===== src/rtl/spi_frame_master_if.sv =====
// Host-side bundle for spi_frame_master: start/busy/done handshake, frame words and the SPI pins.
// The master modport is the initiator's view. The slave modport is the view of the host and SPI target.
interface spi_frame_master_if #(
  parameter int FRAME_BITS = 28
);
  logic                  start;
  logic [FRAME_BITS-1:0] tx_data;
  logic                  busy;
  logic                  done;
  logic [FRAME_BITS-1:0] rx_data;
  logic                  sclk;
  logic                  csn;
  logic                  mosi;
  logic                  miso;

  modport master (
    input  start, tx_data, miso,
    output busy, done, rx_data, sclk, csn, mosi
  );

  modport slave (
    output start, tx_data, miso,
    input  busy, done, rx_data, sclk, csn, mosi
  );
endinterface


===== src/rtl/spi_frame_master.sv =====
// SPI mode-0 initiator: shifts one FRAME_BITS command word out MSB first and captures the same number of miso bits.
// sclk, csn and mosi come straight from flops; each sclk half-period lasts CLK_DIV clk cycles.
module spi_frame_master #(
  parameter int FRAME_BITS = 28,
  parameter int CLK_DIV    = 2
) (
  input  logic                clk,
  input  logic                rst,
  spi_frame_master_if.master  bus
);

  localparam int DIV_W = $clog2(CLK_DIV + 1);
  localparam int BIT_W = $clog2(FRAME_BITS + 1);
  localparam logic [DIV_W-1:0] DIV_LAST = DIV_W'(CLK_DIV - 1);
  localparam logic [BIT_W-1:0] BIT_LAST = BIT_W'(FRAME_BITS - 1);

  typedef enum logic [2:0] {
    IDLE  = 3'd0,
    SETUP = 3'd1,
    HIGH  = 3'd2,
    LOW   = 3'd3,
    HOLD  = 3'd4,
    GAP   = 3'd5
  } state_e;

  state_e                state_q, state_d;
  logic [DIV_W-1:0]      div_q, div_d;
  logic [BIT_W-1:0]      bit_q, bit_d;
  logic [FRAME_BITS-1:0] shift_q, shift_d;
  logic [FRAME_BITS-1:0] rx_shift_q, rx_shift_d;
  logic [FRAME_BITS-1:0] rx_data_q, rx_data_d;
  logic                  sclk_q, sclk_d;
  logic                  csn_q, csn_d;
  logic                  mosi_q, mosi_d;
  logic                  busy_q, busy_d;
  logic                  done_q, done_d;
  logic                  div_last_s;

  assign div_last_s = (div_q == DIV_LAST);

  always_ff @(posedge clk or posedge rst) begin
    if (rst) begin
      state_q    <= IDLE;
      div_q      <= '0;
      bit_q      <= '0;
      shift_q    <= '0;
      rx_shift_q <= '0;
      rx_data_q  <= '0;
      sclk_q     <= 1'b0;
      csn_q      <= 1'b1;
      mosi_q     <= 1'b0;
      busy_q     <= 1'b0;
      done_q     <= 1'b0;
    end else begin
      state_q    <= state_d;
      div_q      <= div_d;
      bit_q      <= bit_d;
      shift_q    <= shift_d;
      rx_shift_q <= rx_shift_d;
      rx_data_q  <= rx_data_d;
      sclk_q     <= sclk_d;
      csn_q      <= csn_d;
      mosi_q     <= mosi_d;
      busy_q     <= busy_d;
      done_q     <= done_d;
    end
  end

  always_comb begin
    state_d    = state_q;
    div_d      = div_q;
    bit_d      = bit_q;
    shift_d    = shift_q;
    rx_shift_d = rx_shift_q;
    rx_data_d  = rx_data_q;
    sclk_d     = sclk_q;
    csn_d      = csn_q;
    mosi_d     = mosi_q;
    busy_d     = busy_q;
    done_d     = 1'b0;

    case (state_q)
      IDLE: begin
        if (bus.start) begin
          shift_d = bus.tx_data;
          mosi_d  = bus.tx_data[FRAME_BITS-1];
          csn_d   = 1'b0;
          busy_d  = 1'b1;
          div_d   = '0;
          bit_d   = '0;
          state_d = SETUP;
        end else begin
          state_d = IDLE;
        end
      end

      SETUP: begin
        if (div_last_s) begin
          div_d   = '0;
          sclk_d  = 1'b1;
          state_d = HIGH;
        end else begin
          div_d = div_q + DIV_W'(1);
        end
      end

      // miso is captured at the end of the high phase, before the next falling-edge launch.
      HIGH: begin
        if (div_last_s) begin
          div_d      = '0;
          sclk_d     = 1'b0;
          rx_shift_d = {rx_shift_q[FRAME_BITS-2:0], bus.miso};
          bit_d      = bit_q + BIT_W'(1);
          if (bit_q == BIT_LAST) begin
            state_d = HOLD;
          end else begin
            shift_d = {shift_q[FRAME_BITS-2:0], 1'b0};
            mosi_d  = shift_q[FRAME_BITS-2];
            state_d = LOW;
          end
        end else begin
          div_d = div_q + DIV_W'(1);
        end
      end

      LOW: begin
        if (div_last_s) begin
          div_d   = '0;
          sclk_d  = 1'b1;
          state_d = HIGH;
        end else begin
          div_d = div_q + DIV_W'(1);
        end
      end

      HOLD: begin
        if (div_last_s) begin
          div_d     = '0;
          csn_d     = 1'b1;
          rx_data_d = rx_shift_q;
          done_d    = 1'b1;
          state_d   = GAP;
        end else begin
          div_d = div_q + DIV_W'(1);
        end
      end

      // A start on the gap's last cycle chains straight into the next frame, so csn stays high for only CLK_DIV cycles.
      GAP: begin
        if (div_last_s) begin
          div_d = '0;
          if (bus.start) begin
            shift_d = bus.tx_data;
            mosi_d  = bus.tx_data[FRAME_BITS-1];
            csn_d   = 1'b0;
            bit_d   = '0;
            state_d = SETUP;
          end else begin
            busy_d  = 1'b0;
            state_d = IDLE;
          end
        end else begin
          div_d = div_q + DIV_W'(1);
        end
      end

      default: begin
        state_d = IDLE;
        div_d   = '0;
        bit_d   = '0;
        sclk_d  = 1'b0;
        csn_d   = 1'b1;
        mosi_d  = 1'b0;
        busy_d  = 1'b0;
      end
    endcase
  end

  assign bus.busy    = busy_q;
  assign bus.done    = done_q;
  assign bus.rx_data = rx_data_q;
  assign bus.sclk    = sclk_q;
  assign bus.csn     = csn_q;
  assign bus.mosi    = mosi_q;

endmodule

===== src/flat_wrapper.sv =====
// flat-port wrapper written by rule: the top's interface ports become plain ports
module spi_frame_master_flat 
#(
  parameter int FRAME_BITS = 28,
  parameter int CLK_DIV    = 2
)
  (clk, rst, bus_start, bus_tx_data, bus_miso, bus_busy, bus_done, bus_rx_data, bus_sclk, bus_csn, bus_mosi);
  spi_frame_master_if #(.FRAME_BITS(FRAME_BITS)) bus_i ();
  input  logic clk;
  input  logic rst;
  input wire logic [$bits(bus_i.start)-1:0] bus_start;
  input wire logic [$bits(bus_i.tx_data)-1:0] bus_tx_data;
  input wire logic [$bits(bus_i.miso)-1:0] bus_miso;
  output wire logic [$bits(bus_i.busy)-1:0] bus_busy;
  output wire logic [$bits(bus_i.done)-1:0] bus_done;
  output wire logic [$bits(bus_i.rx_data)-1:0] bus_rx_data;
  output wire logic [$bits(bus_i.sclk)-1:0] bus_sclk;
  output wire logic [$bits(bus_i.csn)-1:0] bus_csn;
  output wire logic [$bits(bus_i.mosi)-1:0] bus_mosi;
  assign bus_i.start = bus_start;
  assign bus_i.tx_data = bus_tx_data;
  assign bus_i.miso = bus_miso;
  assign bus_busy = bus_i.busy;
  assign bus_done = bus_i.done;
  assign bus_rx_data = bus_i.rx_data;
  assign bus_sclk = bus_i.sclk;
  assign bus_csn = bus_i.csn;
  assign bus_mosi = bus_i.mosi;
  spi_frame_master #(.FRAME_BITS(FRAME_BITS), .CLK_DIV(CLK_DIV)) u_core (.clk(clk), .rst(rst), .bus(bus_i));
endmodule

===== config.mk =====
export PLATFORM = asap7
export DESIGN_NAME = spi_frame_master_flat
export DESIGN_NICKNAME = d
export VERILOG_FILES = /design/src/rtl/spi_frame_master_if.sv /design/src/rtl/spi_frame_master.sv /design/src/flat_wrapper.sv
export SDC_FILE = /design/constraint.sdc
export NUM_CORES = 1
export LEC_CHECK = 0
export BUFFER_PORTS_ARGS = -buffer_cell BUFx4_ASAP7_75t_R
export CAP_MARGIN = 20
export CORE_MARGIN = 1
export CORE_UTILIZATION = 53
export CORNER = TC
export CTS_CLUSTER_DIAMETER = 15
export DETAILED_ROUTE_END_ITERATION = 10
export PLACE_DENSITY = 0.83
export RECOVER_POWER = 100
export SLEW_MARGIN = 20
export SYNTH_ARGS = -nofsm -noshare
export SYNTH_HDL_FRONTEND = slang
export SYNTH_SLANG_ARGS = --single-unit
export TNS_END_PERCENT = 20

===== constraint.sdc =====
# times in ps, capacitances in fF
create_clock -name clk -period 420 [get_ports clk]
set_input_delay 84 -clock clk [delete_from_list [all_inputs] [get_ports clk]]
set_output_delay 84 -clock clk [all_outputs]
set_load 5 [all_outputs]

==> impl_metrics.prom, run 1 <==
# TYPE chip_impl_metric gauge
chip_impl_info{name="outcome",value="finished clean"} 1
chip_impl_metric{name="fp.dieH",unit="µm"} 13.6
chip_impl_metric{name="timing.setup.tns",unit="ps"} 0
chip_impl_info{name="crit_path_max_delay_cell_type",value="DFFASRHQNx1_ASAP7_75t_R"} 1
chip_impl_metric{name="power_density",unit="nW/µm²"} 12700
chip_impl_metric{name="combinational_power_share",unit="%"} 46.0
chip_impl_metric{name="coreArea",unit="µm²"} 130
chip_impl_metric{name="fin_cells",unit=""} 684
chip_impl_metric{name="power_frac_seq",unit="%"} 39.9
chip_impl_metric{name="final-hold-violation-count",unit=""} 0
chip_impl_metric{name="switchingPower",unit="mW"} 0.454
chip_impl_metric{name="total_power",unit="mW"} 1.06
chip_impl_metric{name="syn-instance-count",unit=""} 443
chip_impl_metric{name="m2_length",unit="µm"} 425
chip_impl_metric{name="post-route-period-util",unit="%"} 78.0
chip_impl_metric{name="grt_usage",unit="%"} 8.22
chip_impl_metric{name="maximum_number_of_pins_on_one_net_before_global_route_repair",unit=""} 68
chip_impl_metric{name="routed_via_density",unit=""} 6.77
chip_impl_metric{name="syn-cell-area",unit="µm²"} 70.8
chip_impl_metric{name="ant_nets",unit=""} 0
chip_impl_info{name="netlist.top_cell.by_area",value="DFFASRHQNx1_ASAP7_75t_R"} 1
chip_impl_metric{name="slowest_delay",unit="ps"} 68
chip_impl_metric{name="timing.clock.skew",unit="ps"} 5.73
chip_impl_metric{name="p_clk_share",unit="%"} 14.1
chip_impl_metric{name="crit_arrival",unit="ps"} 374
chip_impl_metric{name="layout.area.seq",unit="µm²"} 37.1
chip_impl_metric{name="critPathRequiredTime",unit="ps"} 466
chip_impl_info{name="crit_path_cell_trace",value="INVx1 -> AND2x2 -> AO21x1 -> BUFx2 -> OA211x2 -> AOI22x1"} 1
chip_impl_metric{name="max_clock_freq",unit="MHz"} 3050
chip_impl_metric{name="timing.final.max_slew_violations",unit=""} 0
chip_impl_metric{name="synthesis.area_per_instance",unit="µm²"} 0.160
chip_impl_metric{name="worstPathBufferInverterCount",unit=""} 2
chip_impl_metric{name="finalWorstSetupSlack",unit="ps"} 92.4
chip_impl_info{name="worst_setup_path_end_kind",value="flop"} 1
chip_impl_info{name="rsz0062_at_grt",value="no"} 1
chip_impl_info{name="synth_area_leaders",value="DFFASRHQNx1_ASAP7_75t_R, NAND2x1_ASAP7_75t_R, AOI22x1_ASAP7_75t_R"} 1
chip_impl_info{name="critPathTopFamily",value="compound AO/OA/AOI/OAI gates"} 1
chip_impl_metric{name="cell_internal_pwr",unit="mW"} 0.605
chip_impl_metric{name="insertion_delay",unit="ps"} 68
chip_impl_metric{name="finalHoldWorstSlack",unit="ps"} 41.9
chip_impl_metric{name="total_of_flip_flops_plus_latches_after_synthesis",unit=""} 98
chip_impl_metric{name="num-nets-final",unit=""} 627
chip_impl_metric{name="layout-drive-gt1-share",unit="%"} 28.3
chip_impl_metric{name="multiInputGateArea",unit="µm²"} 28.3
chip_impl_metric{name="dr.pass1.iters",unit=""} 4
chip_impl_metric{name="synth.yosys.seq_area_share",unit="%"} 52.5
chip_impl_metric{name="maximum_vdd_drop",unit="V"} 0.00517
chip_impl_metric{name="drt-initial-drc-count",unit=""} 92
chip_impl_metric{name="cts_resized",unit=""} 0
chip_impl_metric{name="antennaDiodeCount",unit=""} 0
chip_impl_metric{name="drcViolationCount",unit=""} 0
chip_impl_metric{name="top_level_ports",unit=""} 65
chip_impl_metric{name="postCtsSetupBuffers",unit=""} 0
chip_impl_metric{name="cts_hold_buffers",unit=""} 0
chip_impl_info{name="clock_tree_from_tritoncts",value="done"} 1
chip_impl_info{name="final_cell_mix",value="DFFASRHQNx1_ASAP7_75t_R, TIEHIx1_ASAP7_75t_R, BUFx4_ASAP7_75t_R, NAND2x1_ASAP7_75t_R, INVx1_ASAP7_75t_R"} 1
chip_impl_metric{name="cap_viol_max_count",unit=""} 0
chip_impl_metric{name="initial_utilization",unit="%"} 54.3
chip_impl_metric{name="gp_congestion",unit=""} 0.523
chip_impl_info{name="worst-setup-path-type",value="reg -> reg"} 1
chip_impl_metric{name="clock_tree.buffer_depth",unit=""} 2
chip_impl_metric{name="drt-total-wl",unit="µm"} 1170
chip_impl_metric{name="switching_share",unit="%"} 42.9
chip_impl_metric{name="dieWidth",unit="µm"} 13.6
chip_impl_info{name="critical_path.startpoint_type",value="flop"} 1
chip_impl_metric{name="numCtsBuffers",unit=""} 9
chip_impl_metric{name="io_buffers",unit=""} 64
chip_impl_metric{name="htree_levels",unit=""} 3
chip_impl_metric{name="ys.warnings.count",unit=""} 1
chip_impl_metric{name="setup-violations-final",unit=""} 0
chip_impl_metric{name="yosys.area.top_type_share",unit="%"} 52.5
chip_impl_metric{name="tritoncts_num_sinks",unit=""} 98
chip_impl_metric{name="dr_total_vias",unit=""} 4629
chip_impl_metric{name="fp_rows",unit=""} 42
chip_impl_metric{name="m4_wirelength",unit="µm"} 107
chip_impl_metric{name="wl_m3",unit="µm"} 596
chip_impl_metric{name="path_clk_slew",unit="ps"} 30
chip_impl_metric{name="synth.lib_cells_used.distinct",unit=""} 32
chip_impl_metric{name="area_of_the_die",unit="µm²"} 184
chip_impl_metric{name="placed_cells",unit=""} 668
chip_impl_metric{name="final_period_minus_worst_setup_slack",unit="ps"} 328
chip_impl_metric{name="wire_length_of_the_first_global_routing_pass",unit="µm"} 1950
chip_impl_metric{name="timing.slew.headroom",unit="%"} 3.27
chip_impl_metric{name="syn2layout_area_growth",unit="%"} 18.2
chip_impl_metric{name="dpl_worst_slack",unit="ps"} 116
chip_impl_metric{name="route.detailed.wl_per_inst",unit="µm"} 1.71
chip_impl_metric{name="grt-ovfl-total",unit=""} 0
chip_impl_metric{name="worstPathMaxFanout",unit=""} 28
chip_impl_metric{name="first_global_vias",unit=""} 4223
chip_impl_metric{name="dp.final_hpwl",unit="µm"} 812
chip_impl_metric{name="worstMarginPinSlew",unit="ps"} 310
chip_impl_metric{name="filler_cell_count",unit=""} 665
chip_impl_metric{name="p_leak",unit="nW"} 60.2
chip_impl_info{name="hp-class",value="in -> reg"} 1
chip_impl_info{name="clock-root-buffer",value="BUFx4_ASAP7_75t_R"} 1
==> cells by family after synthesis <==
logic type	count (synthesis)	synth area share [%]
compound gates	150	24.8
xor+xnor	1	0.227
buf+inv	77	7.40
flops	98	52.5
other cells	1	0.0618
simple gates	116	15.0
==> final cells by class <==
type                       count  area share, %
sequential                    98           44.4
multi-input combinational    267           33.9
timing repair buffer          77           9.12
tie                           98           5.12
tap                           84           2.93
inverter                      44           2.37
clock buffer                  10           1.19
clock inverter                 6          0.976
==> cells in the mapped netlist (all sizes together) <==
master and count:
OR4 1, OR2 2, XNOR2 1, AND3 29, AND2 7, OA21 31, OAI22 1, OAI21 6
AOI21 32, TIEHI 1, AND5 1, AND4 3, BUF 33, DFFASRHQN 98, AO32 5, INV 44
AOI22 27, NOR2 4, AO21 15, AO22 5, OA211 27, NAND2 64, OR3 5, AO221 1
==> sequential cells by signal, indices dropped and copies added, names as in the netlist, 2 cells and up <==
name,count
u_core.bit_q,5
u_core.rx_shift_q,28
u_core.state_q,3
u_core.div_q,2
u_core.bus.rx_data,28
u_core.shift_q,27
==> final timing paths <==
kind | start | to | slack (ps) | depth (start not counted)
hold / removal | bus_miso | u_core.rx_shift_q[0] | 42 | 2
setup reg to reg | u_core.div_q[0] | u_core.shift_q[20] | 92 | 6
min in group asynchronous | rst | u_core.shift_q[13] | 90 | 2
hold reg to reg | u_core.shift_q[5] | u_core.shift_q[5] | 55 | 1
max in group asynchronous | rst | u_core.bit_q[3] | 105 | 3
setup / recovery | u_core.div_q[0] | u_core.shift_q[20] | 92 | 6
==> power by group through the flow <==
stage	Sequential [mW]	Combinational [mW]	Clock (mW)
6_report	0.423	0.487	0.150
5_1_grt	0.428	0.511	0.161
4_1_cts	0.423	0.490	0.152
3_5_place_dp	0.430	0.489	0
3_3_place_gp	0.428	0.480	0
2_1_floorplan	0.422	0.475	0
==> through the flow <==
| step | utilization, % | cell area, µm² |
|---|---|---|
| 6_report | 64.1 | 83.6 |
| 5_1_grt | 64.1 | 83.6 |
| 4_1_cts | 64.3 | 83.8 |
| 3_5_place_dp | 62.9 | 82.0 |
| 3_3_place_gp | 62.9 | 82.0 |
| 2_1_floorplan | - | 75.0 |
==> per-layer routing <==
metal,up-vias,part of all wire (%),GRT usage (%)
M1,1727,-,-
M2,2601,36,18.7
M3,255,51,16.2
M4,46,9.2,3.07
M5,0,3.3,2.68
M6,0,0,0
M7,-,0,0
Note: power is estimated with default switching activity, not from simulation.
==> run 2: changes to the inputs <==
Settings changed: ABC_AREA set to 1, CORE_UTILIZATION 53 to 59, PLACE_DENSITY 0.83 to 0.87.
Clock period 420 ps to 310 ps, I/O delays scaled along.
==> impl_metrics.prom, run 2 <==
# TYPE chip_impl_metric gauge
chip_impl_info{name="worst_setup_path_end_kind",value="flop"} 1
chip_impl_metric{name="worstPathMaxFanout",unit=""} 27
chip_impl_metric{name="worstMarginPinSlew",unit="ps"} 157
chip_impl_metric{name="power_density",unit="nW/µm²"} 16700
chip_impl_metric{name="ys.warnings.count",unit=""} 1
chip_impl_info{name="gr-max-usage-layer",value="M2"} 1
chip_impl_metric{name="htree_levels",unit=""} 3
chip_impl_metric{name="total_of_flip_flops_plus_latches_after_synthesis",unit=""} 98
chip_impl_metric{name="route.detailed.wl_per_inst",unit="µm"} 1.54
chip_impl_info{name="outcome",value="finished clean"} 1
chip_impl_info{name="crit_path_cell_trace",value="BUFx3 -> NOR3x1 -> NOR2x1 -> OAI21x1 -> NAND2x2 -> BUFx6f -> OAI21x1"} 1
chip_impl_info{name="clock-root-buffer",value="BUFx4_ASAP7_75t_R"} 1
chip_impl_metric{name="io_buffers",unit=""} 64
chip_impl_metric{name="synth.lib_cells_used.distinct",unit=""} 27
chip_impl_info{name="final_cell_mix",value="AO21x1_ASAP7_75t_R, DFFASRHQNx1_ASAP7_75t_R, TIEHIx1_ASAP7_75t_R, NOR2x1_ASAP7_75t_R, INVx1_ASAP7_75t_R"} 1
chip_impl_info{name="worst-setup-path-type",value="reg -> reg"} 1
chip_impl_metric{name="layout-drive-gt1-share",unit="%"} 18.0
chip_impl_metric{name="fp.dieH",unit="µm"} 13.0
chip_impl_metric{name="path_clk_slew",unit="ps"} 28
chip_impl_metric{name="grt_util_m2",unit="%"} 19.7
chip_impl_info{name="hold_path_startpoint",value="bus_miso"} 1
chip_impl_metric{name="setup-violations-final",unit=""} 0
chip_impl_info{name="hp-class",value="in -> reg"} 1
chip_impl_info{name="dominantRegCellSynth",value="DFFASRHQNx1_ASAP7_75t_R"} 1
chip_impl_metric{name="cts_hold_buffers",unit=""} 0
chip_impl_metric{name="max_clock_freq",unit="MHz"} 3340
chip_impl_metric{name="gp_congestion",unit=""} 0.532
chip_impl_info{name="netlist.top_cell.by_area",value="DFFASRHQNx1_ASAP7_75t_R"} 1
chip_impl_metric{name="drt-total-wl",unit="µm"} 1150
chip_impl_metric{name="slowest_delay",unit="ps"} 79
chip_impl_metric{name="maximum_vdd_drop",unit="V"} 0.00687
chip_impl_metric{name="antennaDiodeCount",unit=""} 0
chip_impl_metric{name="p_leak",unit="nW"} 57.9
chip_impl_metric{name="initial_utilization",unit="%"} 60.6
chip_impl_metric{name="num-nets-final",unit=""} 694
chip_impl_metric{name="yosys.area.top_type_share",unit="%"} 51.7
chip_impl_metric{name="grt_usage",unit="%"} 8.63
chip_impl_info{name="clock_tree_from_tritoncts",value="done"} 1
chip_impl_metric{name="timing.slew.headroom",unit="%"} 50.8
chip_impl_metric{name="final_period_minus_worst_setup_slack",unit="ps"} 300
chip_impl_metric{name="cap_viol_max_count",unit=""} 0
chip_impl_metric{name="dr_total_vias",unit=""} 4649
chip_impl_metric{name="critPathRequiredTime",unit="ps"} 355
chip_impl_info{name="critPathTopFamily",value="flip-flops"} 1
chip_impl_info{name="cpMostUsedCell",value="OAI21x1_ASAP7_75t_R"} 1
chip_impl_metric{name="drt-initial-drc-count",unit=""} 172
chip_impl_metric{name="total_power",unit="mW"} 1.42
chip_impl_metric{name="post-route-period-util",unit="%"} 96.6
chip_impl_metric{name="syn2layout_area_growth",unit="%"} 18.0
chip_impl_metric{name="insertion_delay",unit="ps"} 65
chip_impl_metric{name="synthesis.area_per_instance",unit="µm²"} 0.143
chip_impl_metric{name="cts_resized",unit=""} 0
chip_impl_metric{name="tritoncts_num_sinks",unit=""} 98
chip_impl_info{name="crit_path_max_delay_cell_type",value="DFFASRHQNx1_ASAP7_75t_R"} 1
chip_impl_metric{name="first_global_vias",unit=""} 4371
chip_impl_info{name="rsz0062_at_grt",value="no"} 1
chip_impl_metric{name="fp_rows",unit=""} 40
chip_impl_metric{name="grt.m3_usage",unit="%"} 17.7
chip_impl_info{name="synth_area_leaders",value="DFFASRHQNx1_ASAP7_75t_R, AO21x1_ASAP7_75t_R, NOR2x1_ASAP7_75t_R"} 1
chip_impl_info{name="r2r_start",value="u_core.state_q[0]"} 1
chip_impl_metric{name="timing.clock.skew",unit="ps"} 5.06
chip_impl_metric{name="regToRegSetupSlack",unit="ps"} 10
chip_impl_metric{name="worstPathBufferInverterCount",unit=""} 2
chip_impl_metric{name="final-hold-violation-count",unit=""} 0
chip_impl_metric{name="routed_via_density",unit=""} 6.23
chip_impl_metric{name="ys_async_sr_fraction",unit="%"} 100
chip_impl_metric{name="wire_length_of_the_first_global_routing_pass",unit="µm"} 1940
chip_impl_metric{name="timing.setup.tns",unit="ps"} 0
chip_impl_info{name="synthTopCellsByCount",value="AO21x1_ASAP7_75t_R, DFFASRHQNx1_ASAP7_75t_R, NOR2x1_ASAP7_75t_R, INVx1_ASAP7_75t_R, OAI21x1_ASAP7_75t_R"} 1
chip_impl_metric{name="gr-usage-m4",unit="%"} 2.30
chip_impl_metric{name="timing.final.max_slew_violations",unit=""} 0
chip_impl_metric{name="dr.pass1.iters",unit=""} 4
chip_impl_metric{name="synth.yosys.seq_area_share",unit="%"} 51.7
chip_impl_metric{name="syn-instance-count",unit=""} 501
chip_impl_metric{name="maximum_number_of_pins_on_one_net_before_global_route_repair",unit=""} 58
chip_impl_metric{name="ant_nets",unit=""} 0
chip_impl_info{name="hold_path_end",value="u_core.rx_shift_q[0]"} 1
chip_impl_metric{name="clock_tree.buffer_depth",unit=""} 2
chip_impl_metric{name="postCtsSetupBuffers",unit=""} 0
chip_impl_metric{name="area_of_the_die",unit="µm²"} 170
chip_impl_metric{name="min_delay_path_depth",unit=""} 2
chip_impl_metric{name="dieWidth",unit="µm"} 13.0
chip_impl_metric{name="dp.final_hpwl",unit="µm"} 847
chip_impl_metric{name="grt-ovfl-total",unit=""} 0
chip_impl_metric{name="drcViolationCount",unit=""} 0
chip_impl_info{name="synth.most_common_cell",value="AO21x1_ASAP7_75t_R"} 1
chip_impl_metric{name="numCtsBuffers",unit=""} 9
chip_impl_info{name="critical_path.startpoint_type",value="flop"} 1
chip_impl_metric{name="syn-cell-area",unit="µm²"} 71.8
chip_impl_info{name="final_common_cell",value="AO21x1_ASAP7_75t_R"} 1
chip_impl_metric{name="ff2ff_path_depth",unit=""} 7
chip_impl_metric{name="crit_arrival",unit="ps"} 345
chip_impl_metric{name="coreArea",unit="µm²"} 118
chip_impl_metric{name="top_level_ports",unit=""} 65
chip_impl_info{name="rr_endpoint",value="u_core.shift_q[6]"} 1
run 2: cell type report:
type / instances / area (µm²)
inverters: 80 / 3.53
tie cells: 98 / 4.29
clock buffers: 12 / 1.27
flip-flops and latches: 98 / 37.1
clock inverters: 3 / 0.292
fillers: 593 / 33.7
multi-input cells: 295 / 27.8
repair buffers: 80 / 8.05
well taps: 80 / 2.33
run 2: worst register-to-register path, delay by kind of cell, from the launching register on:
kind	cells	stage delay (ps)
flops	1	79
buf+inv	2	71
simple gates	3	70
compound gates	2	60
run 2: kinds of logic after synthesis:
kind of cell	synth area share, %
AOI/OAI and AO/OA	22.3
and+or+nand+nor	16.7
buffers and inverters	9.24
other	0.0609
DFF	51.7
run 2: power by group:
group | leakage [nW] | switching, mW | internal, mW
Sequential | 15.4 | 0.0671 | 0.426
Combinational | 40.6 | 0.433 | 0.291
Clock | 1.88 | 0.122 | 0.0780
Total | 57.9 | 0.622 | 0.795
run 2: per-layer routing:
| metal | vias to the layer above | wire [µm] |
|---|---|---|
| M1 | 1802 | - |
| M2 | 2543 | 418 |
| M3 | 260 | 582 |
| M4 | 44 | 109 |
| M5 | 0 | 38 |
| M6 | 0 | 0 |
| M7 | - | 0 |
run 2: how the worst max path moves through the flow:
stage,to,start,slack [ps],cells after the start
floorplan,u_core.shift_q[0],u_core.state_q[1],32,8
global placement,u_core.bit_q[1],u_core.state_q[2],22,7
detailed placement,u_core.bit_q[1],u_core.state_q[2],15,7
CTS,u_core.shift_q[6],u_core.state_q[0],17,7
global route,u_core.shift_q[10],u_core.state_q[0],6,7
finish,u_core.shift_q[6],u_core.state_q[0],10,7
run 2: through the flow:
stage / instance area (µm²) / setup slack, ps / util (%) / cells / hold slack, ps
finish: 84.7 / 10.4 / 71.6 / 746 / 22.2
global route: 84.7 / 6.10 / 71.6 / 746 / 18.0
CTS: 85.3 / 16.7 / 72.1 / 746 / 9.02
detailed placement: 83.8 / 15.5 / 70.8 / 731 / 58.1
global placement: 83.8 / 21.6 / 70.8 / 731 / 57.2
floorplan: 76.0 / 31.6 / - / 598 / 54.8
==> run 3: changes to the inputs <==
Settings changed: MAX_ROUTING_LAYER set to M5.
==> impl_metrics.prom, run 3 (same netlist as run 2, synthesis figures left out) <==
# TYPE chip_impl_metric gauge
chip_impl_info{name="rr_endpoint",value="u_core.shift_q[13]"} 1
chip_impl_metric{name="cap_viol_max_count",unit=""} 0
chip_impl_info{name="clock_tree_from_tritoncts",value="done"} 1
chip_impl_metric{name="final_util",unit="%"} 71.9
chip_impl_metric{name="critPathRequiredTime",unit="ps"} 355
chip_impl_metric{name="timing.clock.skew",unit="ps"} 4.89
chip_impl_metric{name="cts_hold_buffers",unit=""} 0
chip_impl_metric{name="cts_resized",unit=""} 0
chip_impl_metric{name="finalHoldWorstSlack",unit="ps"} 22.5
chip_impl_metric{name="ff2ff_path_depth",unit=""} 7
chip_impl_metric{name="post-route-period-util",unit="%"} 94.7
chip_impl_metric{name="syn2layout_area_growth",unit="%"} 18.6
chip_impl_metric{name="dieWidth",unit="µm"} 13.0
chip_impl_metric{name="regToRegSetupSlack",unit="ps"} 16
chip_impl_metric{name="wire_length_of_the_first_global_routing_pass",unit="µm"} 1950
chip_impl_metric{name="tritoncts_num_sinks",unit=""} 98
chip_impl_metric{name="area_of_the_die",unit="µm²"} 170
chip_impl_metric{name="crit_arrival",unit="ps"} 339
chip_impl_info{name="critical_path.startpoint_type",value="flop"} 1
chip_impl_info{name="hold_path_startpoint",value="bus_miso"} 1
chip_impl_info{name="r2r_start",value="u_core.state_q[1]"} 1
chip_impl_info{name="clock-root-buffer",value="BUFx4_ASAP7_75t_R"} 1
chip_impl_metric{name="p_leak",unit="nW"} 58.6
chip_impl_metric{name="clock_tree.buffer_depth",unit=""} 2
chip_impl_metric{name="setup-violations-final",unit=""} 0
chip_impl_metric{name="timing.slew.headroom",unit="%"} 51.4
chip_impl_metric{name="timing.final.max_slew_violations",unit=""} 0
chip_impl_metric{name="max_clock_freq",unit="MHz"} 3410
chip_impl_metric{name="drt-initial-drc-count",unit=""} 156
chip_impl_metric{name="power_density",unit="nW/µm²"} 16800
chip_impl_metric{name="postCtsSetupBuffers",unit=""} 0
chip_impl_metric{name="grt-ovfl-total",unit=""} 0
chip_impl_metric{name="fp.dieH",unit="µm"} 13.0
chip_impl_metric{name="final-hold-violation-count",unit=""} 0
chip_impl_metric{name="insertion_delay",unit="ps"} 65
chip_impl_metric{name="worstMarginPinSlew",unit="ps"} 156
chip_impl_info{name="final_common_cell",value="AO21x1_ASAP7_75t_R"} 1
chip_impl_metric{name="maximum_number_of_pins_on_one_net_before_global_route_repair",unit=""} 58
chip_impl_info{name="rsz0062_at_grt",value="no"} 1
chip_impl_info{name="outcome",value="finished clean"} 1
chip_impl_metric{name="gp_congestion",unit=""} 0.579
chip_impl_metric{name="dp.final_hpwl",unit="µm"} 843
chip_impl_metric{name="maximum_vdd_drop",unit="V"} 0.00679
chip_impl_metric{name="path_clk_slew",unit="ps"} 28
chip_impl_metric{name="coreArea",unit="µm²"} 118
chip_impl_metric{name="timing.setup.tns",unit="ps"} 0
chip_impl_metric{name="final_period_minus_worst_setup_slack",unit="ps"} 294
chip_impl_metric{name="io_buffers",unit=""} 64
chip_impl_metric{name="top_level_ports",unit=""} 65
chip_impl_metric{name="num-nets-final",unit=""} 697
chip_impl_metric{name="antennaDiodeCount",unit=""} 0
chip_impl_metric{name="ant_nets",unit=""} 0
chip_impl_metric{name="worstPathMaxFanout",unit=""} 27
chip_impl_metric{name="dr_total_vias",unit=""} 4662
chip_impl_metric{name="drt-total-wl",unit="µm"} 1150
chip_impl_info{name="worst_setup_path_end_kind",value="flop"} 1
chip_impl_metric{name="route.detailed.wl_per_inst",unit="µm"} 1.53
chip_impl_info{name="hold_path_end",value="u_core.rx_shift_q[0]"} 1
chip_impl_metric{name="min_delay_path_depth",unit=""} 2
chip_impl_info{name="worst-setup-path-type",value="reg -> reg"} 1
chip_impl_metric{name="htree_levels",unit=""} 3
chip_impl_metric{name="dr.pass1.iters",unit=""} 4
chip_impl_metric{name="initial_utilization",unit="%"} 60.6
chip_impl_metric{name="numCtsBuffers",unit=""} 9
chip_impl_metric{name="first_global_vias",unit=""} 4332
chip_impl_metric{name="fp_rows",unit=""} 40
chip_impl_info{name="hp-class",value="in -> reg"} 1
chip_impl_metric{name="grt_usage",unit="%"} 11.4
chip_impl_metric{name="filler_cell_count",unit=""} 605
chip_impl_metric{name="drcViolationCount",unit=""} 0
chip_impl_metric{name="layout-drive-gt1-share",unit="%"} 18.7
chip_impl_info{name="final_cell_mix",value="AO21x1_ASAP7_75t_R, DFFASRHQNx1_ASAP7_75t_R, TIEHIx1_ASAP7_75t_R, NOR2x1_ASAP7_75t_R, INVx1_ASAP7_75t_R"} 1
chip_impl_metric{name="routed_via_density",unit=""} 6.22
==> run 3: cell types whose count changed in the layout (fill, tap and decap cells not counted), sizes merged <==
cell / previous run / this run
BUF: 92 / 94
INV: 83 / 85
==> run 3: area by class of cell <==
type | instances | area, µm² | share of cell area [%]
Inverter | 80 | 3.54 | 4.16
Timing Repair Buffer | 83 | 8.27 | 9.71
Multi-Input combinational cell | 295 | 27.8 | 32.7
Clock inverter | 5 | 0.423 | 0.496
Tie cell | 98 | 4.29 | 5.03
Sequential cell | 98 | 37.1 | 43.6
Tap cell | 80 | 2.33 | 2.74
Clock buffer | 11 | 1.33 | 1.56
==> run 3: layer usage <==
layer	track usage [%]	wire [µm]	part of all wire, %
M2	21.1	420	37
M3	17.0	573	50
M4	2.06	107	9.3
M5	3.14	46	4.0
M6	-	0	0
M7	-	0	0
==> run 3: report_power, final <==
part / leakage [nW] / total [mW] / internal, mW / switching (mW)
logic: 41.0 / 0.727 / 0.293 / 0.434
registers: 15.4 / 0.490 / 0.426 / 0.0641
clock network: 2.17 / 0.214 / 0.0876 / 0.127
total: 58.6 / 1.43 / 0.806 / 0.625
==> run 3: worst max path at each step <==
stage,start,to,slack (ps)
final,u_core.state_q[1],u_core.shift_q[13],16
after global placement,u_core.state_q[2],u_core.bit_q[1],20
after CTS,u_core.state_q[2],u_core.bit_q[2],14
after detailed placement,u_core.state_q[2],u_core.bit_q[1],15
after floorplan,u_core.state_q[1],u_core.shift_q[0],32
after global routing,u_core.state_q[1],u_core.shift_q[22],9
==> run 3: metrics by stage <==
stage | setup WS (ps) | instance area [µm²] | std cells | power [mW]
after global routing | 9.28 | 85.2 | 750 | 1.49
final | 16.4 | 85.2 | 750 | 1.43
after floorplan | 31.6 | 76.0 | 598 | 1.20
after global placement | 20.5 | 83.8 | 731 | 1.22
after CTS | 13.8 | 85.5 | 747 | 1.45
after detailed placement | 14.5 | 83.8 | 731 | 1.24
==> run 3: worst max-delay path, stage by stage (launching register included) <==
cell and delay, ps:
DFFASRHQNx1_ASAP7_75t_R 83, INVx3_ASAP7_75t_R 25, NOR3x1_ASAP7_75t_R 30, NOR2x1_ASAP7_75t_R 24, OAI21x1_ASAP7_75t_R 25, BUFx6f_ASAP7_75t_R 33
AO21x1_ASAP7_75t_R 33, OAI21x1_ASAP7_75t_R 10
